$ cat src/rtl/wb_dual_master_arbiter_if.sv
// Wishbone bus bundle used on both sides of wb_dual_master_arbiter.
// The master modport is the view of whoever initiates cycles; the slave
// modport is the view of whoever answers them. Each master-facing port of
// the arbiter uses the slave modport. The shared downstream port uses the
// master modport.
interface wb_dual_master_arbiter_if;
  logic [31:0] adr;
  logic [31:0] dat_w;   // write data, master to slave
  logic [31:0] dat_r;   // read data, slave to master
  logic        we;
  logic [3:0]  sel;
  logic        stb;
  logic        cyc;
  logic        ack;

  modport master (
    output adr, dat_w, we, sel, stb, cyc,
    input  dat_r, ack
  );

  modport slave (
    input  adr, dat_w, we, sel, stb, cyc,
    output dat_r, ack
  );
endinterface

$ cat src/rtl/wb_dual_master_arbiter.sv
// Two-master Wishbone arbiter with round-robin grant of whole bus cycles.
// It is built for the Atom core's instruction and data buses sharing one
// single-port slave.
// Optional feature: define ARB_WATCHDOG_EN to add a stall watchdog. The
// watchdog ends a cycle the slave has not acked within TIMEOUT_CYCLES,
// and signals the owner through its err output.
module wb_dual_master_arbiter #(
  parameter int unsigned TIMEOUT_CYCLES = 255
) (
  input  logic                     wb_clk_i,
  input  logic                     wb_rst_i,   // synchronous, active-low
  wb_dual_master_arbiter_if.slave  m0,
  wb_dual_master_arbiter_if.slave  m1,
  wb_dual_master_arbiter_if.master s,
  output logic                     m0_err_o,
  output logic                     m1_err_o,
  output logic [1:0]               gnt_o
);

  // The watchdog timer is 16 bits wide, so the limit must fit.
  if (TIMEOUT_CYCLES < 1 || TIMEOUT_CYCLES > 65535) begin : g_bad_timeout
    $error("TIMEOUT_CYCLES out of range 1..65535");
  end

  typedef enum logic [1:0] {
    IDLE = 2'd0,
    OWN0 = 2'd1,
    OWN1 = 2'd2
  } state_t;

  state_t     state_q;
  logic       last_q;   // master that won the most recent grant
  logic [1:0] gnt_q;

  logic req0, req1;
  logic timeout;

  assign req0  = m0.cyc & m0.stb;
  assign req1  = m1.cyc & m1.stb;
  assign gnt_o = gnt_q;

`ifdef ARB_WATCHDOG_EN
  logic [15:0] timer_q;
  logic        owner_stb;

  assign owner_stb = (state_q == OWN0) ? m0.stb :
                     (state_q == OWN1) ? m1.stb : 1'b0;
  assign timeout   = (state_q != IDLE) && (timer_q == 16'(TIMEOUT_CYCLES));

  // Stall timer: cleared while idle (so it starts at zero on each grant), on
  // every slave ack and when it terminates a cycle. It counts only while the
  // owner strobes without an ack.
  always_ff @(posedge wb_clk_i) begin
    if (!wb_rst_i) begin
      timer_q <= '0;
    end else if (state_q == IDLE || s.ack || timeout) begin
      timer_q <= '0;
    end else if (owner_stb) begin
      timer_q <= timer_q + 16'd1;
    end
  end
`else
  assign timeout = 1'b0;
`endif

  // Ownership FSM: grants whole bus cycles and alternates on ties.
  // Ownership ends when the owner drops cyc or the watchdog fires.
  always_ff @(posedge wb_clk_i) begin
    if (!wb_rst_i) begin
      state_q <= IDLE;
      last_q  <= 1'b1;
      gnt_q   <= 2'b00;
    end else begin
      case (state_q)
        IDLE: begin
          if (req0 && (!req1 || last_q)) begin
            state_q <= OWN0;
            gnt_q   <= 2'b01;
            last_q  <= 1'b0;
          end else if (req1) begin
            state_q <= OWN1;
            gnt_q   <= 2'b10;
            last_q  <= 1'b1;
          end
        end
        OWN0: begin
          if (!m0.cyc || timeout) begin
            state_q <= IDLE;
            gnt_q   <= 2'b00;
          end
        end
        OWN1: begin
          if (!m1.cyc || timeout) begin
            state_q <= IDLE;
            gnt_q   <= 2'b00;
          end
        end
        default: begin
          state_q <= IDLE;
          gnt_q   <= 2'b00;
        end
      endcase
    end
  end

  // Bus routing: connect the slave to the owning master. The non-owner sees
  // zeros. A watchdog termination masks the strobe, the cycle and the ack.
  always_comb begin
    s.adr    = '0;
    s.dat_w  = '0;
    s.we     = 1'b0;
    s.sel    = '0;
    s.stb    = 1'b0;
    s.cyc    = 1'b0;
    m0.dat_r = '0;
    m0.ack   = 1'b0;
    m1.dat_r = '0;
    m1.ack   = 1'b0;
    m0_err_o = 1'b0;
    m1_err_o = 1'b0;
    case (state_q)
      OWN0: begin
        s.adr    = m0.adr;
        s.dat_w  = m0.dat_w;
        s.we     = m0.we;
        s.sel    = m0.sel;
        s.stb    = m0.stb & ~timeout;
        s.cyc    = m0.cyc & ~timeout;
        m0.dat_r = s.dat_r;
        m0.ack   = s.ack & ~timeout;
        m0_err_o = timeout;
      end
      OWN1: begin
        s.adr    = m1.adr;
        s.dat_w  = m1.dat_w;
        s.we     = m1.we;
        s.sel    = m1.sel;
        s.stb    = m1.stb & ~timeout;
        s.cyc    = m1.cyc & ~timeout;
        m1.dat_r = s.dat_r;
        m1.ack   = s.ack & ~timeout;
        m1_err_o = timeout;
      end
      default: ;
    endcase
  end

endmodule

$ cat src/flat_wrapper.sv
// flat-port wrapper written by rule: the top's interface ports become plain ports
module wb_dual_master_arbiter_flat 
#(
  parameter int unsigned TIMEOUT_CYCLES = 255
)
  (wb_clk_i, wb_rst_i, m0_err_o, m1_err_o, gnt_o, m0_adr, m0_dat_w, m0_we, m0_sel, m0_stb, m0_cyc, m0_dat_r, m0_ack, m1_adr, m1_dat_w, m1_we, m1_sel, m1_stb, m1_cyc, m1_dat_r, m1_ack, s_adr, s_dat_w, s_we, s_sel, s_stb, s_cyc, s_dat_r, s_ack);
  wb_dual_master_arbiter_if m0_i ();
  wb_dual_master_arbiter_if m1_i ();
  wb_dual_master_arbiter_if s_i ();
  input  logic wb_clk_i;
  input  logic wb_rst_i;
  output logic m0_err_o;
  output logic m1_err_o;
  output logic [1:0] gnt_o;
  input wire logic [$bits(m0_i.adr)-1:0] m0_adr;
  input wire logic [$bits(m0_i.dat_w)-1:0] m0_dat_w;
  input wire logic [$bits(m0_i.we)-1:0] m0_we;
  input wire logic [$bits(m0_i.sel)-1:0] m0_sel;
  input wire logic [$bits(m0_i.stb)-1:0] m0_stb;
  input wire logic [$bits(m0_i.cyc)-1:0] m0_cyc;
  output wire logic [$bits(m0_i.dat_r)-1:0] m0_dat_r;
  output wire logic [$bits(m0_i.ack)-1:0] m0_ack;
  input wire logic [$bits(m1_i.adr)-1:0] m1_adr;
  input wire logic [$bits(m1_i.dat_w)-1:0] m1_dat_w;
  input wire logic [$bits(m1_i.we)-1:0] m1_we;
  input wire logic [$bits(m1_i.sel)-1:0] m1_sel;
  input wire logic [$bits(m1_i.stb)-1:0] m1_stb;
  input wire logic [$bits(m1_i.cyc)-1:0] m1_cyc;
  output wire logic [$bits(m1_i.dat_r)-1:0] m1_dat_r;
  output wire logic [$bits(m1_i.ack)-1:0] m1_ack;
  output wire logic [$bits(s_i.adr)-1:0] s_adr;
  output wire logic [$bits(s_i.dat_w)-1:0] s_dat_w;
  output wire logic [$bits(s_i.we)-1:0] s_we;
  output wire logic [$bits(s_i.sel)-1:0] s_sel;
  output wire logic [$bits(s_i.stb)-1:0] s_stb;
  output wire logic [$bits(s_i.cyc)-1:0] s_cyc;
  input wire logic [$bits(s_i.dat_r)-1:0] s_dat_r;
  input wire logic [$bits(s_i.ack)-1:0] s_ack;
  assign m0_i.adr = m0_adr;
  assign m0_i.dat_w = m0_dat_w;
  assign m0_i.we = m0_we;
  assign m0_i.sel = m0_sel;
  assign m0_i.stb = m0_stb;
  assign m0_i.cyc = m0_cyc;
  assign m0_dat_r = m0_i.dat_r;
  assign m0_ack = m0_i.ack;
  assign m1_i.adr = m1_adr;
  assign m1_i.dat_w = m1_dat_w;
  assign m1_i.we = m1_we;
  assign m1_i.sel = m1_sel;
  assign m1_i.stb = m1_stb;
  assign m1_i.cyc = m1_cyc;
  assign m1_dat_r = m1_i.dat_r;
  assign m1_ack = m1_i.ack;
  assign s_adr = s_i.adr;
  assign s_dat_w = s_i.dat_w;
  assign s_we = s_i.we;
  assign s_sel = s_i.sel;
  assign s_stb = s_i.stb;
  assign s_cyc = s_i.cyc;
  assign s_i.dat_r = s_dat_r;
  assign s_i.ack = s_ack;
  wb_dual_master_arbiter #(.TIMEOUT_CYCLES(TIMEOUT_CYCLES)) u_core (.wb_clk_i(wb_clk_i), .wb_rst_i(wb_rst_i), .m0(m0_i), .m1(m1_i), .s(s_i), .m0_err_o(m0_err_o), .m1_err_o(m1_err_o), .gnt_o(gnt_o));
endmodule
$ cat config.mk
export PLATFORM = ihp-sg13g2
export DESIGN_NAME = wb_dual_master_arbiter_flat
export DESIGN_NICKNAME = d
export VERILOG_FILES = /design/src/rtl/wb_dual_master_arbiter_if.sv /design/src/rtl/wb_dual_master_arbiter.sv /design/src/flat_wrapper.sv
export SDC_FILE = /design/constraint.sdc
export NUM_CORES = 1
export LEC_CHECK = 0
export BUFFER_PORTS_ARGS = -buffer_cell sg13g2_buf_2
export CAP_MARGIN = 20
export CORE_MARGIN = 22
export CORE_UTILIZATION = 30
export DETAILED_ROUTE_END_ITERATION = 6
export HOLD_SLACK_MARGIN = 0.06
export PLACE_DENSITY_LB_ADDON = 0.05
export SLEW_MARGIN = 20
export SYNTH_ARGS = -nofsm -noshare
export SYNTH_HDL_FRONTEND = slang
export SYNTH_SLANG_ARGS = --single-unit
$ cat constraint.sdc
create_clock -name wb_clk_i -period 1 [get_ports wb_clk_i]
set_input_delay 0.1 -clock wb_clk_i [delete_from_list [all_inputs] [get_ports wb_clk_i]]
set_output_delay 0.1 -clock wb_clk_i [all_outputs]
set_load 0.05 [all_outputs]
==> results of run 1 <==
-- what timing repair did --
item	4_1_cts
resized for setup	330
setup endpoints to repair	137
hold endpoints to repair	0
hold buffers	0
setup buffers	6
pin swaps	68
-- per-stage QoR --
step                      std cells  hold WS [ns]  instance area (µm²)   TNS [ns]
after floorplan                 258         0.165                 2700          0
after global placement          586         0.252                 5390  -0.000648
after detailed placement        586         0.251                 5390     -0.245
after CTS                       596        0.0866                 8000      -3.94
-- kinds of logic after synthesis --
group,after synthesis,share of synthesized area
buf+inv,98,0.371
compound gates,75,0.302
flops,3,0.0550
other cells,2,0.00543
simple gates,77,0.267
-- synth_stat cells --
master           count  area, µm²
sg13g2_inv_1        72        392
sg13g2_and2_1       66        599
sg13g2_tielo         1       7.26
sg13g2_nor2b_1       3       27.2
sg13g2_buf_2         5       45.4
sg13g2_nand2_1       2       14.5
sg13g2_and4_1        2       29.0
sg13g2_dfrbpq_1      3        147
sg13g2_tiehi         1       7.26
sg13g2_o21ai_1       2       18.1
sg13g2_buf_4         2       29.0
sg13g2_buf_8        12        283
sg13g2_a22oi_1      71        770
sg13g2_nor2b_2       2       25.4
sg13g2_buf_1         2       14.5
sg13g2_or2_1         1       9.07
sg13g2_buf_16        5        227
sg13g2_a21oi_1       2       18.1
sg13g2_nand3_1       1       9.07
==> reports/qor.yml, run 1 <==
outcome: "aborted with a tool error"
failing_step: "5_1_grt"
error_message: "[ERROR DPL-0038] Utilization greater than 100%, impossible to legalize"
die-height_um: 138
placer_congestion: 0.683
die_width_um: 138
cts_htree_levels: 1
clock_tree.buffer_depth: 2
clock_tree.root_cell: "sg13g2_buf_4"
ys_chip_area_mm2: 0.00267
final_hpwl_from_detailed_placement_um: 15400
synth_cell_area_mm2: 0.00267
worst-ep-kind: "top-level output"
syn_area_per_cell_um2: 10.5
postSynthRegisterBits: 3
ioPinCount: 318
ys.warnings.count: 1
synth.lib_cells_used.distinct: 19
seq_area_frac_synth: 0.0550
io_buffer_count: 315
largest_net_degree_at_the_start_of_global_routing: 9
syn_inst: 255
clock_sink_count: 3
effective_utilization_at_floorplan: 0.313
globalroute.repair_timing.worst_endpoint: "s_dat_w[0]"
fp-row-count: 24
tritoncts.num_buffers: 3
preCtsSetupSlack_ns: -0.0439
==> inputs of run 2 (changes only) <==
Settings changed: CORE_UTILIZATION 30 to 20, HOLD_SLACK_MARGIN 0.06 to not set, PLACE_DENSITY_LB_ADDON 0.05 to 0.15.
==> run 2 against run 1 <==
The flow now finishes, with violations (setup timing); synthesized area unchanged; synthesized cell count unchanged.
==> reports/qor.yml, run 2 <==
critPathCaptureType: "output port"
final_worst_hold_slack_ns: 0.0981
dominantRegCellSynth: "sg13g2_dfrbpq_1"
fp-row-count: 30
largest-register: "u_core.state_q"
clock_tree.root_cell: "sg13g2_buf_4"
finClkSkew_ns: 0.00343
critical_path_s_most_frequent_cell: "sg13g2_buf_4"
clock_tree.buffer_depth: 2
power.total_uw: 1940
die_width_um: 160
fin_setup_tns_ns: -7.77
finalNonFillerCells: 613
p_leak_uw: 0.439
ioPinCount: 318
total_wire_length_um: 19800
largest_register_ff_count: 2
detail-route-antenna-nets: 0
maxSlewHeadroom: 0.944
grt_overflow_total: 0
report.final.slew_viol_count: 0
post_route_cells_drive_above_1_share: 0.636
worst_path_largest_cell_delay_ns: 0.19
dr_total_vias: 3054
tapCellCount: 0
syn_area_per_cell_um2: 10.5
effective_utilization_at_floorplan: 0.205
critPathLaunchType: "flop"
placer_congestion: 0.668
tightestPinTransition_ns: 0.139
postSynthRegisterBits: 3
ys.warnings.count: 1
reg.largest.list: "u_core.state_q x2, u_core.last_q x1"
detail_route.drc_violations: 0
io_buffer_count: 315
vdd_ir_drop_max_v: 0.00344
holdCritPathClass: "in2reg"
detail_route.first_pass.iterations: 4
timing.critical_path.fanout_max: 8
violations_in_the_final_reports: "setup timing"
largest_net_degree_at_the_start_of_global_routing: 9
die-height_um: 160
netlist_top_cells_count: "sg13g2_inv_1, sg13g2_a22oi_1, sg13g2_and2_1"
synth_cell_area_mm2: 0.00267
critical-path-top-delay-family: "buffers and inverters"
worst_hold_stages: 2
post-synth-top-area-cell: "sg13g2_a22oi_1"
cell_breakdown_of_the_critical_path: "nor2b_2, buf_4, buf_4, a22oi_1, inv_1, buf_4"
critical_path.slowest_cell: "sg13g2_dfrbpq_2"
placedCellCount: 596
areaGrowthSynthToFinish_pct: 217
synth.lib_cells_used.distinct: 19
worstSkewPairLatency_ns: 0.16
grt_pass1_vias: 2999
post-route-min-period_ns: 1.10
num-fill-cells: 644
route.detailed.wl_per_inst_um: 32.3
dieArea_mm2: 0.0255
cts_htree_levels: 1
outcome: "finished, violations left"
cp_num_cells: 6
timing.fmax_ghz: 0.906
tot_gr_track_use: 0.0966
worstPathArrival_ns: 1.00
timing_hold_violations_final: 0
antenna_cells_inserted: 0
rsz_0062_raised_after_global_routing: "true"
area_of_the_placeable_core_mm2: 0.0131
synth_area_leaders: "sg13g2_a22oi_1, sg13g2_and2_1, sg13g2_inv_1"
timing.critical_path.buf_inv: 4
fin_nets: 791
timing.setup.critical_path_class: "reg2out"
syn_inst: 255
reg2reg_depth: 4
clock_pin_slew_on_the_worst_setup_and_hold_paths_ns: 0.03
most-common-layout-cells: "sg13g2_buf_2, sg13g2_buf_8, sg13g2_a22oi_1, sg13g2_inv_1, sg13g2_and2_1"
antenna_found_initial: 0
timing.final.setup_violations: 131
most_common_cell_after_layout_fill_and_taps_aside: "sg13g2_buf_2"
post-synth-top-area-fraction: 0.288
tritoncts.num_buffers: 3
seq_area_frac_synth: 0.0550
clock_tree_from_tritoncts: "built"
clock_sink_count: 3
max_fanout_violation_count: 0
final_hpwl_from_detailed_placement_um: 15800
final.period_utilization: 1.10
grt_pass1_wl_um: 26300
drt-initial-drc-count: 139
setup_slack_ns: -0.103
required_ns: 0.90
power_per_cell_area_mw_per_mm2: 229
final_core_utilization: 0.648
yosys.cell_count.top_type: "sg13g2_inv_1"
maxCapViolations: 0
post_drt_via_cell_ratio: 4.98
ys_chip_area_mm2: 0.00267
[run 2: layout make-up]
cell class	instances	area, µm²	area share
clock inverter	1	5.44	0.000643
sequential	3	151	0.0178
clock buffer	3	43.5	0.00514
tie	5	36.3	0.00429
inverter	72	399	0.0471
multi-input combinational	152	1550	0.183
timing repair buffer	377	6290	0.742
[run 2: timing repair]
action / CTS / global route
setup endpoints to repair: 134 / 137
setup buffers: 3 / 12
hold buffers: 0 / 0
resized for setup: 288 / 52
pin swaps: 51 / 41
[run 2: metal layers]
layer	vias up	GRT usage	wire length [µm]
Metal1	1538	-	-
Metal2	1459	0.260	11200
Metal3	57	0.140	8240
Metal4	0	0.00142	319
Metal5	-	0	0
[run 2: worst paths after layout]
kind                            slack, ns         startpoint            end
worst max-delay path                -0.10  u_core.state_q[0]     s_dat_w[5]
worst min-delay path                  0.1           wb_rst_i  u_core.last_q
worst max register to register       0.19  u_core.state_q[1]  u_core.last_q
worst min register to register       0.34      u_core.last_q  u_core.last_q
[run 2: power breakdown]
part / total [µW] / switching, µW / internal (µW)
sequential: 171 / 3.12 / 168
combinational: 1620 / 764 / 852
clock: 156 / 43.5 / 112
[run 2: logic make-up after synthesis]
| family | count (synthesis) | share of synthesized area |
|---|---|---|
| and+or+nand+nor | 77 | 0.267 |
| AOI/OAI and AO/OA | 75 | 0.302 |
| DFF | 3 | 0.0550 |
| other | 2 | 0.00543 |
| buffers and inverters | 98 | 0.371 |
[run 2: stage by stage]
stage               worst slack (ns)  instance area, µm²
finish                        -0.103                8470
global route                  -0.164                8470
CTS                          -0.0885                7770
detailed placement           -0.0205                5580
global placement             0.00469                5580
floorplan                     0.0143                2700
[run 2: worst reg2reg max path: cells and delay by family (launching register included)]
kind	cells	stage delay (ns)
AO/OA/AOI/OAI	1	0.07
flip-flops	1	0.19
AND/OR/NAND/NOR	2	0.33
buffers and inverters	1	0.12
No activity file was read; power rests on OpenSTA's default activity.
==> inputs of run 3 (changes only) <==
Settings changed: CORE_MARGIN 22 to 24.
==> run 3 against run 2 <==
The run still ends with setup timing unresolved; via count increased by 3.3%; clock skew decreased by 0.00096 ns; setup slack got worse by 0.0024 ns; combinational power about the same; first-iteration DRC count increased by 47%; sequential share of layout area about the same; cell area decreased by 0.49%; hold slack got worse by 0.0022 ns; count of clock-buffer cells in the layout unchanged; sequential power about the same; register-to-register slack got worse by 0.03 ns; sequential cell count unchanged; critical path type unchanged; largest cell class unchanged; largest power group unchanged; highest routed layer unchanged.
==> reports/qor.yml, run 3 (synthesis gave the netlist of run 2 again) <==
timing.critical_path.fanout_max: 8
placedCellCount: 593
largest-register: "u_core.state_q"
routedLengthmetal2_um: 11500
final_core_utilization: 0.667
area.sequential_um2: 151
fp-row-count: 29
total_wire_length_um: 21400
areaGrowthSynthToFinish_pct: 215
timing.fmax_ghz: 0.904
multiInputGateArea_mm2: 0.00155
max_fanout_violation_count: 0
p_leak_uw: 0.426
worst_hold_stages: 2
power.share.clock: 0.079
violations_in_the_final_reports: "setup timing"
clock_sink_count: 3
die-height_um: 164
placer_congestion: 0.664
timing.hold.worst_endpoint: "u_core.last_q"
clock_tree.buffer_depth: 2
postCtsHoldBufs: 0
timing.setup.critical_path_class: "reg2out"
power.switching_fraction: 0.420
power_switching_uw: 825
final.period_utilization: 1.11
largest_net_degree_at_the_start_of_global_routing: 9
ff2ff_setup_slack_ns: 0.16
antenna_found_initial: 0
outcome: "finished, violations left"
dr_total_vias: 3155
report.final.slew_viol_count: 0
final_hpwl_from_detailed_placement_um: 16100
grt_pass1_wl_um: 28100
largest_register_ff_count: 2
timing.final.setup_violations: 124
most-common-layout-cells: "sg13g2_buf_2, sg13g2_buf_8, sg13g2_a22oi_1, sg13g2_inv_1, sg13g2_and2_1"
reg.largest.list: "u_core.state_q x2, u_core.last_q x1"
rsz_0062_raised_after_global_routing: "true"
ioPinCount: 318
seqPwrFrac: 0.087
post_drt_via_cell_ratio: 5.21
detail-route-antenna-nets: 0
required_ns: 0.90
area_of_the_placeable_core_mm2: 0.0126
detail_route.drc_violations: 0
route.detailed.wl_per_inst_um: 35.3
wl_metal3_um: 8960
holdCritPathClass: "in2reg"
tritoncts.num_buffers: 3
dieArea_mm2: 0.0268
combinational_fraction_of_design_power: 0.834
tot_gr_track_use: 0.0998
most_common_cell_after_layout_fill_and_taps_aside: "sg13g2_buf_2"
effective_utilization_at_floorplan: 0.212
timing_hold_violations_final: 0
drt-initial-drc-count: 204
worstSkewPairLatency_ns: 0.15
maxCapViolations: 0
power.total_uw: 1970
finalNonFillerCells: 606
finClkSkew_ns: 0.00248
critical_path.reg2reg.startpoint: "u_core.state_q[1]"
reg2reg_depth: 5
num-fill-cells: 563
vdd_ir_drop_max_v: 0.0107
power_per_cell_area_mw_per_mm2: 233
post-route-min-period_ns: 1.11
fin_nets: 784
setup_slack_ns: -0.106
reg2reg_to: "u_core.last_q"
cts_htree_levels: 1
critPathLaunchType: "flop"
clock_pin_slew_on_the_worst_setup_and_hold_paths_ns: 0.03
worstPathArrival_ns: 1.01
post_route_cells_drive_above_1_share: 0.647
grt_overflow_total: 0
detail_route.first_pass.iterations: 4
metal4_length_um: 942
clock_tree.root_cell: "sg13g2_buf_4"
clock_tree_from_tritoncts: "built"
tapCellCount: 0
critPathCaptureType: "output port"
fin_setup_tns_ns: -6.26
tightestPinTransition_ns: 0.142
power.internal_uw: 1140
maxSlewHeadroom: 0.943
holdCritStartpoint: "wb_rst_i"
die_width_um: 164
grt_pass1_vias: 3157
io_buffer_count: 315
antenna_cells_inserted: 0
==> run 3: cell count changes in the layout (fill, tap and decap cells not counted), moves of 5 or more <==
cell           previous run  this run
sg13g2_buf_4             40         9
sg13g2_and2_1            53        48
sg13g2_buf_16            26        18
sg13g2_buf_8            120       152
sg13g2_and2_2            13        18
==> run 3: timing repair <==
| item | in CTS | in global routing |
|---|---|---|
| gates resized for setup | 326 | 43 |
| setup buffers | 8 | 1 |
| pin swaps | 69 | 31 |
| endpoints found under the setup margin | 137 | 137 |
==> run 3: final cells by class <==
cell class	instances	share of cell area
clock buffers	3	0.00517
clock inverters	1	0.000646
inverters	72	0.0482
multi-input cells	152	0.185
flip-flops and latches	3	0.0179
tie cells	5	0.00431
repair buffers	370	0.739
==> run 3: metal layers <==
metal   track usage  part of all wire  vias to the layer above
Metal5            0                 0                        -
Metal4       0.0109             0.044                        0
Metal3        0.147              0.42                      130
Metal2        0.255              0.54                     1500
Metal1            -                 -                     1525
==> run 3: power groups by stage <==
stage | sequential, µW | clock (µW) | combinational, µW
2_1_floorplan | 179 | 0 | 652
3_3_place_gp | 172 | 0 | 1090
3_5_place_dp | 173 | 0 | 1090
4_1_cts | 171 | 157 | 1540
5_1_grt | 172 | 169 | 1710
6_report | 171 | 155 | 1640
==> run 3: how the worst max path moves through the flow <==
| stage | slack [ns] | depth (start not counted) | from | to |
|---|---|---|---|---|
| after floorplan | 0.01 | 6 | u_core.state_q[1] | s_adr[28] |
| after global placement | 0.02 | 6 | u_core.state_q[1] | m1_dat_r[24] |
| after detailed placement | -0.01 | 6 | u_core.state_q[0] | m0_dat_r[7] |
| after CTS | -0.07 | 7 | u_core.state_q[1] | s_dat_w[13] |
| after global routing | -0.16 | 8 | u_core.state_q[1] | s_adr[11] |
| final | -0.11 | 7 | u_core.state_q[0] | s_dat_w[2] |
==> run 3: per-stage QoR <==
step	worst slack, ns	hold WS [ns]	cell area (µm²)
2_1_floorplan	0.0143	0.165	2700
6_report	-0.106	0.0959	8430
3_3_place_gp	0.0183	0.254	5490
4_1_cts	-0.0700	0.0950	8090
5_1_grt	-0.159	0.105	8430
3_5_place_dp	-0.0148	0.258	5490
==> run 3: critical path: stages (launching register included) <==
cell and delay, ns:
sg13g2_dfrbpq_2 0.20, sg13g2_nor2b_2 0.12, sg13g2_buf_8 0.11, sg13g2_buf_16 0.09, sg13g2_buf_8 0.07, sg13g2_a22oi_1 0.07, sg13g2_inv_1 0.08, sg13g2_buf_8 0.11
==> inputs of run 4 (changes only) <==
==> constraint.sdc (replaced) <==
create_clock -name wb_clk_i -period 1.23 [get_ports wb_clk_i]
set_input_delay 0.369 -clock wb_clk_i [delete_from_list [all_inputs] [get_ports wb_clk_i]]
set_output_delay 0.369 -clock wb_clk_i [all_outputs]
set_load 0.05 [all_outputs]
==> run 4 against run 3 <==
The flow still finishes with violations (setup timing); via count decreased by 4.4%; first-iteration DRC count rose by 6.9%; combinational power is 20% lower; hold slack better by 0.26 ns; highest routed layer unchanged; non-clock buffer count down 8.
==> reports/qor.yml, run 4 (synthesis gave the netlist of run 2 again) <==
outcome: "finished, violations left"
violations_in_the_final_reports: "setup timing"
antenna_cells_inserted: 0
effective_utilization_at_floorplan: 0.212
most-common-layout-cells: "sg13g2_buf_2, sg13g2_buf_8, sg13g2_a22oi_1, sg13g2_and2_2, sg13g2_inv_2"
worstPathArrival_ns: 1.00
dieArea_mm2: 0.0268
post_drt_via_cell_ratio: 5.04
tritoncts.num_buffers: 3
detail_route.drc_violations: 0
post_route_cells_drive_above_1_share: 0.816
final_hpwl_from_detailed_placement_um: 16600
die_width_um: 164
tot_gr_track_use: 0.0965
grt_pass1_wl_um: 27100
placer_congestion: 0.650
dr_total_vias: 3015
drt-initial-drc-count: 218
largest-register: "u_core.state_q"
detail_route.first_pass.iterations: 4
tapCellCount: 0
antenna_found_initial: 0
wl_metal3_um: 8460
p_leak_uw: 0.429
vdd_ir_drop_max_v: 0.00345
grt_overflow_total: 0
routedLengthmetal2_um: 11400
clock_tree.buffer_depth: 2
power.total_uw: 1580
tightestPinTransition_ns: 0.148
largest_register_ff_count: 2
die-height_um: 164
postCtsHoldBufs: 0
maxSlewHeadroom: 0.941
num-fill-cells: 580
cp-startpoint: "u_core.state_q[0]"
timing.final.setup_violations: 137
detail-route-antenna-nets: 0
clock_tree.root_cell: "sg13g2_buf_4"
clock_pin_slew_on_the_worst_setup_and_hold_paths_ns: 0.03
timing.critical_path.fanout_max: 8
max_fanout_violation_count: 0
timing.fmax_ghz: 0.731
maxCapViolations: 0
finClkSkew_ns: 0.00291
io_buffer_count: 315
rsz_0062_raised_after_global_routing: "true"
critPathLaunchType: "flop"
worstSkewPairLatency_ns: 0.15
total_wire_length_um: 20600
metal4_length_um: 743
area_of_the_placeable_core_mm2: 0.0126
reg.largest.list: "u_core.state_q x2, u_core.last_q x1"
critical_path.reg2reg.startpoint: "u_core.state_q[1]"
ioPinCount: 318
clock_tree_from_tritoncts: "built"
final.period_utilization: 1.11
clock_sink_count: 3
holdCritPathClass: "reg2reg"
final_core_utilization: 0.663
fin_nets: 776
required_ns: 0.86
power_per_cell_area_mw_per_mm2: 188
timing.setup.critical_path_class: "reg2out"
post-route-min-period_ns: 1.37
most_common_cell_after_layout_fill_and_taps_aside: "sg13g2_buf_2"
report.final.slew_viol_count: 0
route.detailed.wl_per_inst_um: 34.5
holdCritStartpoint: "u_core.last_q"
timing_hold_violations_final: 0
areaGrowthSynthToFinish_pct: 213
fp-row-count: 29
final_worst_hold_slack_ns: 0.353
cts_htree_levels: 1
grt_pass1_vias: 2955
largest_net_degree_at_the_start_of_global_routing: 9
critPathCaptureType: "output port"
setup_slack_ns: -0.138
[run 4: cell types whose count changed in the layout (fill, tap and decap cells not counted), moves of 4 or more]
cell           delta
sg13g2_buf_2      +4
sg13g2_inv_1     -52
sg13g2_and2_1    -46
sg13g2_buf_1      -6
sg13g2_and2_2    +46
sg13g2_inv_2     +52
sg13g2_buf_16     -4
[run 4: area by class of cell]
class                   count  area, µm²  share of cell area
clock buffers               3       43.5             0.00520
clock inverters             1       5.44            0.000650
inverters                  72        501              0.0598
multi-input cells         152       1640               0.196
flip-flops and latches      3        151              0.0180
tie cells                   5       36.3             0.00434
repair buffers            362       5990               0.716
[run 4: stage by stage]
stage | setup WS, ns | setup TNS, ns | cells | area (µm²)
floorplan | -0.0156 | -0.0469 | 258 | 2920
global placement | -0.0275 | -0.204 | 587 | 5680
detailed placement | -0.113 | -1.55 | 588 | 5680
CTS | -0.141 | -14.71 | 596 | 8070
global route | -0.207 | -21.47 | 598 | 8370
finish | -0.138 | -12.58 | 598 | 8370
[run 4: critical path, stage by stage, from the launching register on]
cell	delay, ns
sg13g2_dfrbpq_2	0.19
sg13g2_nor2b_2	0.14
sg13g2_buf_2	0.11
sg13g2_buf_8	0.09
sg13g2_buf_8	0.08
sg13g2_a22oi_1	0.09
sg13g2_inv_2	0.05
sg13g2_buf_8	0.09
[run 4: worst paths after layout]
kind	endpoint	slack, ns	cells past startpoint
max	s_adr[27]	-0.14	7
max reg2reg	u_core.last_q	0.44	4
min reg2reg	u_core.last_q	0.35	2
min	u_core.last_q	0.35	2
[run 4: repair_timing]
item | in CTS | in global routing
hold endpoints to repair | 0 | 0
endpoints found under the setup margin | 137 | 137
pin swaps | 61 | 49
setup buffers | 4 | 2
gates resized for setup | 303 | 22
[run 4: per-layer routing]
layer,GRT usage,share of wire,vias up
Metal5,0,0,-
Metal4,0.000512,0.036,0
Metal1,-,-,1506
Metal2,0.262,0.55,1403
Metal3,0.138,0.41,106
[run 4: report_power, final]
group	total [µW]	internal, µW	switching [µW]
combinational	1310	687	627
sequential	139	136	2.75
clock	123	90.8	32.1
total	1580	914	662
